--- src/rtl/pll_div_bank.sv ---
// Bank of programmable clock dividers with phase alignment and a lock indicator.
// Optional feature: define PLL_DIV_BANK_READBACK_EN to enable register readback on DO.
`timescale 1ns/1ps
module pll_div_bank #(
   parameter int unsigned NUM_OUT     = 6,
   parameter int unsigned CNT_W       = 8,
   parameter int unsigned LOCK_CYCLES = 64
) (
   input  logic               clk,
   input  logic               RST_N,
   input  logic               PWRDWN,
   input  logic [6:0]         DADDR,
   input  logic               DEN,
   input  logic               DWE,
   input  logic [15:0]        DI,
   output logic [15:0]        DO,
   output logic               DRDY,
   output logic [NUM_OUT-1:0] CLKOUT,
   output logic               LOCKED
);

   localparam int unsigned LCK_W = (LOCK_CYCLES > 1) ? $clog2(LOCK_CYCLES) : 1;

   typedef enum logic [1:0] {STOP, ALIGN, LOCK} state_t;

   state_t             state, state_nxt;
   logic [CNT_W-1:0]   sh_div  [NUM_OUT];
   logic [CNT_W-1:0]   sh_high [NUM_OUT];
   logic [CNT_W-1:0]   sh_ph   [NUM_OUT];
   logic [CNT_W-1:0]   act_div [NUM_OUT];
   logic [CNT_W-1:0]   act_high[NUM_OUT];
   logic [CNT_W-1:0]   act_ph  [NUM_OUT];
   logic [CNT_W-1:0]   cnt     [NUM_OUT];
   logic [LCK_W-1:0]   lock_cnt;
   logic [NUM_OUT-1:0] clkout_r;
   logic               locked_r;
   logic               drdy_r;
   logic               apply_pend;

   logic [4:0]         ch_c;
   logic [1:0]         fld_c;
   logic [CNT_W-1:0]   wd_c;
   logic               ch_ok_c;
   logic               wr_c;
   logic               apply_c;
   logic               enter_align_c;
   logic               lock_done_c;
   logic               di_unused;

   // Start offset so the first rise lands PHASE cycles after a phase-0 channel.
   function automatic logic [CNT_W-1:0] preset_f(input logic [CNT_W-1:0] d,
                                                  input logic [CNT_W-1:0] p);
      logic [CNT_W-1:0] pe;
      pe = (p >= d) ? d - CNT_W'(1) : p;
      return (pe == '0) ? '0 : d - pe;
   endfunction

   function automatic logic [CNT_W-1:0] inc_f(input logic [CNT_W-1:0] c,
                                               input logic [CNT_W-1:0] d);
      logic [CNT_W:0] n;
      n = {1'b0, c} + (CNT_W+1)'(1);
      return (n >= {1'b0, d}) ? '0 : n[CNT_W-1:0];
   endfunction

   assign ch_c      = DADDR[6:2];
   assign fld_c     = DADDR[1:0];
   assign wd_c      = DI[CNT_W-1:0];
   assign di_unused = ^DI;
   assign ch_ok_c   = 32'(ch_c) < NUM_OUT;
   assign wr_c      = DEN & DWE & ch_ok_c;
   assign apply_c   = wr_c & (fld_c == 2'd3) & DI[0];

   // Shadow registers take clamped writes; APPLY snapshots them into the active set.
   always_ff @(posedge clk or negedge RST_N) begin
      if (!RST_N) begin
         for (int i = 0; i < NUM_OUT; i++) begin
            sh_div[i]   <= CNT_W'(2);
            sh_high[i]  <= CNT_W'(1);
            sh_ph[i]    <= '0;
            act_div[i]  <= CNT_W'(2);
            act_high[i] <= CNT_W'(1);
            act_ph[i]   <= '0;
         end
      end else begin
         for (int i = 0; i < NUM_OUT; i++) begin
            if (wr_c && ch_c == 5'(i)) begin
               case (fld_c)
                  2'd0: sh_div[i] <= (wd_c < CNT_W'(2)) ? CNT_W'(2) : wd_c;
                  2'd1: sh_high[i] <= (wd_c == '0) ? CNT_W'(1) :
                                      (wd_c >= sh_div[i]) ? sh_div[i] - CNT_W'(1) : wd_c;
                  2'd2: sh_ph[i] <= (wd_c >= sh_div[i]) ? sh_div[i] - CNT_W'(1) : wd_c;
                  default: ;
               endcase
            end
            if (apply_c) begin
               act_div[i]  <= sh_div[i];
               act_high[i] <= sh_high[i];
               act_ph[i]   <= sh_ph[i];
            end
         end
      end
   end

   always_ff @(posedge clk or negedge RST_N) begin
      if (!RST_N) state <= ALIGN;
      else        state <= state_nxt;
   end

   // Power-down wins over everything; a pending APPLY restarts alignment.
   always_comb begin
      state_nxt     = state;
      enter_align_c = 1'b0;
      lock_done_c   = 1'b0;
      if (PWRDWN) begin
         state_nxt = STOP;
      end else if (apply_pend) begin
         state_nxt     = ALIGN;
         enter_align_c = 1'b1;
      end else begin
         case (state)
            STOP: begin
               state_nxt     = ALIGN;
               enter_align_c = 1'b1;
            end
            ALIGN: begin
               if (lock_cnt == LCK_W'(LOCK_CYCLES - 1)) begin
                  state_nxt   = LOCK;
                  lock_done_c = 1'b1;
               end
            end
            LOCK: ;
            default: begin
               state_nxt     = ALIGN;
               enter_align_c = 1'b1;
            end
         endcase
      end
   end

   // Divider counters, divided clocks and lock tracking.
   always_ff @(posedge clk or negedge RST_N) begin
      if (!RST_N) begin
         for (int i = 0; i < NUM_OUT; i++) cnt[i] <= '0;
         lock_cnt   <= '0;
         clkout_r   <= '0;
         locked_r   <= 1'b0;
         apply_pend <= 1'b0;
      end else begin
         apply_pend <= apply_c;
         if (PWRDWN) begin
            clkout_r <= '0;
            locked_r <= 1'b0;
         end else if (enter_align_c) begin
            for (int i = 0; i < NUM_OUT; i++) cnt[i] <= preset_f(act_div[i], act_ph[i]);
            lock_cnt <= '0;
            clkout_r <= '0;
            locked_r <= 1'b0;
         end else begin
            for (int i = 0; i < NUM_OUT; i++) begin
               clkout_r[i] <= (cnt[i] < act_high[i]);
               cnt[i]      <= inc_f(cnt[i], act_div[i]);
            end
            if (lock_done_c)          locked_r <= 1'b1;
            else if (state == ALIGN)  lock_cnt <= lock_cnt + LCK_W'(1);
            if (apply_c)              locked_r <= 1'b0;
         end
      end
   end

   always_ff @(posedge clk or negedge RST_N) begin
      if (!RST_N) drdy_r <= 1'b0;
      else        drdy_r <= DEN;
   end

`ifdef PLL_DIV_BANK_READBACK_EN
   logic [15:0] rd_c;
   logic [15:0] do_r;

   // Read mux over the shadow fields; out-of-range channels read as zero.
   always_comb begin
      rd_c = '0;
      if (DEN && !DWE && ch_ok_c) begin
         for (int i = 0; i < NUM_OUT; i++) begin
            if (ch_c == 5'(i)) begin
               case (fld_c)
                  2'd0:    rd_c = 16'(sh_div[i]);
                  2'd1:    rd_c = 16'(sh_high[i]);
                  2'd2:    rd_c = 16'(sh_ph[i]);
                  default: rd_c = {15'b0, locked_r};
               endcase
            end
         end
      end
   end

   always_ff @(posedge clk or negedge RST_N) begin
      if (!RST_N) do_r <= '0;
      else        do_r <= rd_c;
   end

   assign DO = do_r;
`else
   assign DO = '0;
`endif

   assign DRDY   = drdy_r;
   assign CLKOUT = clkout_r;
   assign LOCKED = locked_r;

endmodule
--- config.mk ---
export PLATFORM = asap7
export DESIGN_NAME = pll_div_bank
export DESIGN_NICKNAME = d
export VERILOG_FILES = /design/src/rtl/pll_div_bank.sv
export SDC_FILE = /design/constraint.sdc
export NUM_CORES = 1
export LEC_CHECK = 0
export BUFFER_PORTS_ARGS = -buffer_cell BUFx2_ASAP7_75t_R
export CORE_MARGIN = 1.2
export CORE_UTILIZATION = 35
export CORNER = WC
export DETAILED_ROUTE_END_ITERATION = 8
export PLACE_DENSITY = 0.55
export SETUP_SLACK_MARGIN = 2.0
export SLEW_MARGIN = 20
export SYNTH_ARGS = -nofsm -noshare
export SYNTH_HDL_FRONTEND = slang
export SYNTH_SLANG_ARGS = --single-unit
export TNS_END_PERCENT = 50
--- constraint.sdc ---
# times in ps, capacitances in fF
create_clock -name clk -period 1570 [get_ports clk]
set_clock_uncertainty 20 [all_clocks]
set_input_delay 392.5 -clock clk [delete_from_list [all_inputs] [get_ports clk]]
set_output_delay 392.5 -clock clk [all_outputs]
set_load 5 [all_outputs]
== Word-level counts from Yosys, hierarchy flattened ==
Index checks and enable logic that the tools add are counted.
Widths: inputs -> output; s select.
Storage, ports and cells
  memory bits (writable): 0
  register bits: 353
  memory bits (read-only): 0
  bits in latches: 0
  output and inout bits: 24
  memories kept: 0
  word-level logic and storage cells: 208
Cells by class
  mux-type cells: 52
  shift operators: 0
  div/mod/pow operators: 0
  magnitude comparators: 26
  equal/unequal tests: 14
  reductions and logical operators: 38
  add/subtract/negate cells: 25
  multipliers: 0
  bitwise gates (word level): 5
Operator list (number)
  $mux 8: 31
  $ge 8x8->1: 12
  $sub 8x1->8 const B: 12
  $logic_not 8->1: 7
  $add 8x1->9 const B: 6
  $ge 9x8->1: 6
  $lt 8x8->1: 6
  $mux 48: 1
  $sub 8x8->8: 6
  $reduce_and 2->1: 19
  $mux 6: 5
  $mux 1: 11
  $eq 5x2->1 const B: 2
  $eq 5x3->1 const B: 2
  $lt 8x2->1 const B: 1
  $add 6x1->6 const B: 1
  $eq 2x2->1 const B: 3
  $eq 6x6->1 const B: 1
  $logic_and 1x1->1: 6
  $mux 2: 3
  $eq 5x1->1 const B: 1
  $logic_not 5->1: 1
  $lt 5x3->1 const B: 1
  $and 1x1->1: 4
  11 further kinds: 12

== Depth between registers and ports, before layout ==
  depth after elaboration: 9
  depth in mapped cells: 17
  gate-level depth less buffers: 13

== Worst setup path after synthesis ==
No wires, ideal clock.
  kind: input -> register
  from: input DI[1]
  to: register sh_high[8] (netlist name)
  arrival: 904.6 ps
  slack: 632.7 ps
  path buffers: 2
  setup time: 12.7 ps
  stages on the path: 12
  cell sequence: BUFx2 BUFx2 MAJx2 MAJx2 MAJx2 MAJx2 MAJx2 MAJx2 MAJx2 AND2x2 AO21x1 OA22x2
Between the ends
  word-level cells in the longest chain between the ends: 3
RTL lines
  start, declared: line 15  | input logic [15:0] DI,
  $ge 8x8->1: line 90  | (wd_c >= sh_div[i]) ? sh_div[i] - CNT_W'(1) : wd_c;
  $mux 8: line 90
  $mux 8 (*): line 89  | 2'd1: sh_high[i] <= (wd_c == '0) ? CNT_W'(1) :
  end signal, assigned by index: line 89
  end, declared: line 28  | logic [CNT_W-1:0] sh_high [NUM_OUT];
Mark *: on every way between the ends. The rest lies on a longest branch, timed or not.
A chain may end at the register's enable or synchronous reset.

== Worst setup path in the final report ==
  from: input DEN
  to: register act_high[46] (netlist name)
Between the ends
  word-level cells in the longest chain between the ends: 4
RTL lines
  start, declared: line 13  | input logic DEN,
  $and 1x1->1 (2 in a row): line 70  | assign wr_c = DEN & DWE & ch_ok_c;
  $and 1x1->1 (2 in a row): line 71  | assign apply_c = wr_c & (fld_c == 2'd3) & DI[0];
  end signal, assigned by index: line 97  | act_high[i] <= sh_high[i];
  end, declared: line 31  | logic [CNT_W-1:0] act_high[NUM_OUT];
Every way passes these cells.

==> results.sh <==
export IMPL_status="finished, final reports clean"
export IMPL_num_rows=115
export IMPL_clockBufferDepth=3
export IMPL_gr_usage_all_layers_pct=7.675
export IMPL_layout_min_cycle_time_ps=944.8
export IMPL_final_cells=3049
export IMPL_fillCellCount=4634
export IMPL_remaining_drc_errors=0
export IMPL_most_common_layout_cells="DFFASRHQNx1 (353), TIEHIx1 (353), OA21x2 (260), AO21x1 (227), NAND2x1 (215)"
export IMPL_netlist_area_um2=344.7
export IMPL_grt_pass1_wl_mm=11.61
export IMPL_worstPathRequired_ps=1647
export IMPL_cts_tree="built"
export IMPL_area_delta_synth_final_pct=6.835
export IMPL_synth_area_leader_cell="DFFASRHQNx1"
export IMPL_vias=23806
export IMPL_wl_per_cell_um=2.472
export IMPL_slew_headroom_pct=25.90
export IMPL_syn_avg_cell_area_um2=0.1384
export IMPL_p_per_area_mw_per_mm2=2021
export IMPL_die_height_um=33.78
export IMPL_grt_pass1_vias=21221
export IMPL_detail_route_antenna_nets=0
export IMPL_crit_arrival_ps=1022
export IMPL_finalCritPeriodShare_pct=60.18
export IMPL_final_setup_viol_count=0
export IMPL_worstPathMaxFanout=57
export IMPL_drive_gt1_share_pct=28.69
export IMPL_drt_iter0_markers=540
export IMPL_cts_buffers=23
export IMPL_finalInstanceArea_um2=368.3
export IMPL_final_nets=2781
export IMPL_rsz0062_at_grt="false"
export IMPL_synth_seq_cells=353
export IMPL_htreeDepth=1
export IMPL_overflow=0
export IMPL_cts_hold_buffers=0
export IMPL_antenna_cells=0
export IMPL_cts_setup_buffers=0
export IMPL_ys_flop_type="DFFASRHQNx1"
export IMPL_route_final_wire_length_mm=7.537
export IMPL_io_pins=52
export IMPL_ys_seq_area_share_pct=38.82
export IMPL_min_path_type="flop to flop"
export IMPL_dieArea_mm2=0.001141
export IMPL_cp_end_kind="flop"
export IMPL_path_clk_slew_ps=21
export IMPL_cts_sinks=353
export IMPL_initial_utilization_pct=35.45
export IMPL_crit_type="primary input to flop"
export IMPL_yosysWarningCount=1
export IMPL_synth_cell_types=46
export IMPL_routabilityCongestion=0.5684
export IMPL_place_hpwl_mm=5.460
export IMPL_placed_area_um2=359.1
export IMPL_drv_cap=0
export IMPL_via_per_inst=7.808
export IMPL_clk_latency_ps=135
export IMPL_min_from="sh_high[33]$_DFFE_PN0P_"
export IMPL_power_leakage_nw=3651
export IMPL_fmax_mhz=1058
export IMPL_ctsResizeCount=0
export IMPL_multi_input_area_um2=187.5
export IMPL_ir_drop_mv=0.7608
export IMPL_synthArstFlopShare_pct=100.0
export IMPL_dpl_cell_count=3006
export IMPL_grt_max_degree=77
export IMPL_die_w_um=33.78
export IMPL_startpoint="DEN"
export IMPL_synth_top_area_share_pct=38.82
export IMPL_slew_violations=0
export IMPL_cp_start_kind="primary input"
export IMPL_cts_root_buf="BUFx8"
export IMPL_total_power_uw=744.3
export IMPL_port_buffers=27
export IMPL_drtPass1Iterations=4
export IMPL_r2r_start="act_div[43]$_DFFE_PN0P_"
export IMPL_core_area_um2=972.5
export IMPL_synthTopCellsByArea="DFFASRHQNx1 (39%), OA21x2 (7.7%), AO21x1 (5.8%), NAND2x1 (5.5%), XNOR2x2 (5.1%)"
export IMPL_hold_viol=0
export IMPL_syn_inst=2490
export IMPL_worst_slew_pin_slew_ps=237.1
export IMPL_seqCellArea_um2=133.8
export IMPL_finalSetupTns_ps=0
## cell families (layout without fill, tap and decap cells)
logic type / Yosys count / in the layout / share of synthesized area [%]
adders and majority gates: 115 / 115 / 4.547
buffers and inverters: 395 / 299 / 6.780
DFF: 353 / 353 / 38.82
xor gates and xnor gates: 137 / 137 / 6.391
and+or+nand+nor: 684 / 684 / 17.77
other: 2 / 369 / 0.02538
AOI/OAI and AO/OA: 804 / 804 / 25.67
## final timing paths
check / to / slack, ps / depth (start not counted)
worst min register to register: sh_high[33]$_DFFE_PN0P_ / 63 / 1
worst min-delay path: sh_high[33]$_DFFE_PN0P_ / 63 / 1
worst max register to register: cnt[45]$_DFFE_PN0N_ / 660 / 13
worst max-delay path: act_high[46]$_DFFE_PN0P_ / 625 / 10
max in group asynchronous: act_high[16]$_DFFE_PN1P_ / 985 / 2
min in group asynchronous: lock_cnt[0]$_DFFE_PN0P_ / 252 / 1
## routing by layer
layer	vias up	global-route usage [%]	wire, um
M3	1039	15.88	3759
M4	87	0.7917	427
M5	0	1.343	187
M7	-	0	0
M1	8716	-	-
M6	0	0	0
M2	13964	19.26	3161
## critical path: stages
cell and delay [ps]:
BUFx2 29, INVx1 27, OR4x1 88, INVx1 33, OA21x2 78, NAND2x1 44
BUFx5 105, BUFx2 124, NAND2x1 42, OA21x2 38
## stage by stage
stage | util (%) | hold slack (ps) | worst slack [ps]
global route | 37.87 | 64.88 | 601.7
global placement | 36.89 | 62.49 | 494.1
CTS | 37.85 | 62.76 | 630.0
finish | 37.87 | 62.51 | 625.2
floorplan | - | 58.27 | 632.7
detailed placement | 36.93 | 62.96 | 488.6
## cells in the mapped netlist (5+ instances only)
master	count
OA31x2	5
AND2x2	86
AO222x2	5
OA21x2	260
XOR2x2	23
AO32x1	21
AOI22x1	10
OA22x2	14
OA222x2	5
FAx1	8
OAI22x1	20
NAND2x1	215
XNOR2x2	110
OR4x1	16
OR2x2	34
AND4x1	21
OR3x1	48
NOR3x1	7
AOI21x1	90
AND5x1	9
OAI21x1	22
MAJx2	107
OA211x2	40
AO22x1	28
BUFx3	7
AND3x1	130
BUFx6f	7
NOR2x1	114
INVx1	208
AO21x1	227
BUFx2	167
AO221x1	41
DFFASRHQNx1	353
## layout make-up
class / instances / area share [%]
timing repair buffer: 46 / 1.120
tie: 369 / 4.382
tap: 288 / 2.280
multi-input combinational: 1740 / 50.90
inverter: 212 / 2.549
sequential: 353 / 36.33
clock buffer: 29 / 2.067
clock inverter: 12 / 0.3682
## registers in the layout, indices dropped and copies added (netlist names), 2 cells and up
register and flops:
act_div 48, act_high 48, act_ph 48, cnt 48, sh_div 48, sh_high 48
sh_ph 48, CLKOUT 6, lock_cnt 6, state 2
## power breakdown
| group | internal [mW] | switching [mW] |
|---|---|---|
| clock | 0.0827 | 0.0785 |
| sequential | 0.217 | 0.0421 |
| combinational | 0.175 | 0.146 |
| total | 0.474 | 0.267 |
(Power assumes the default switching activity.)
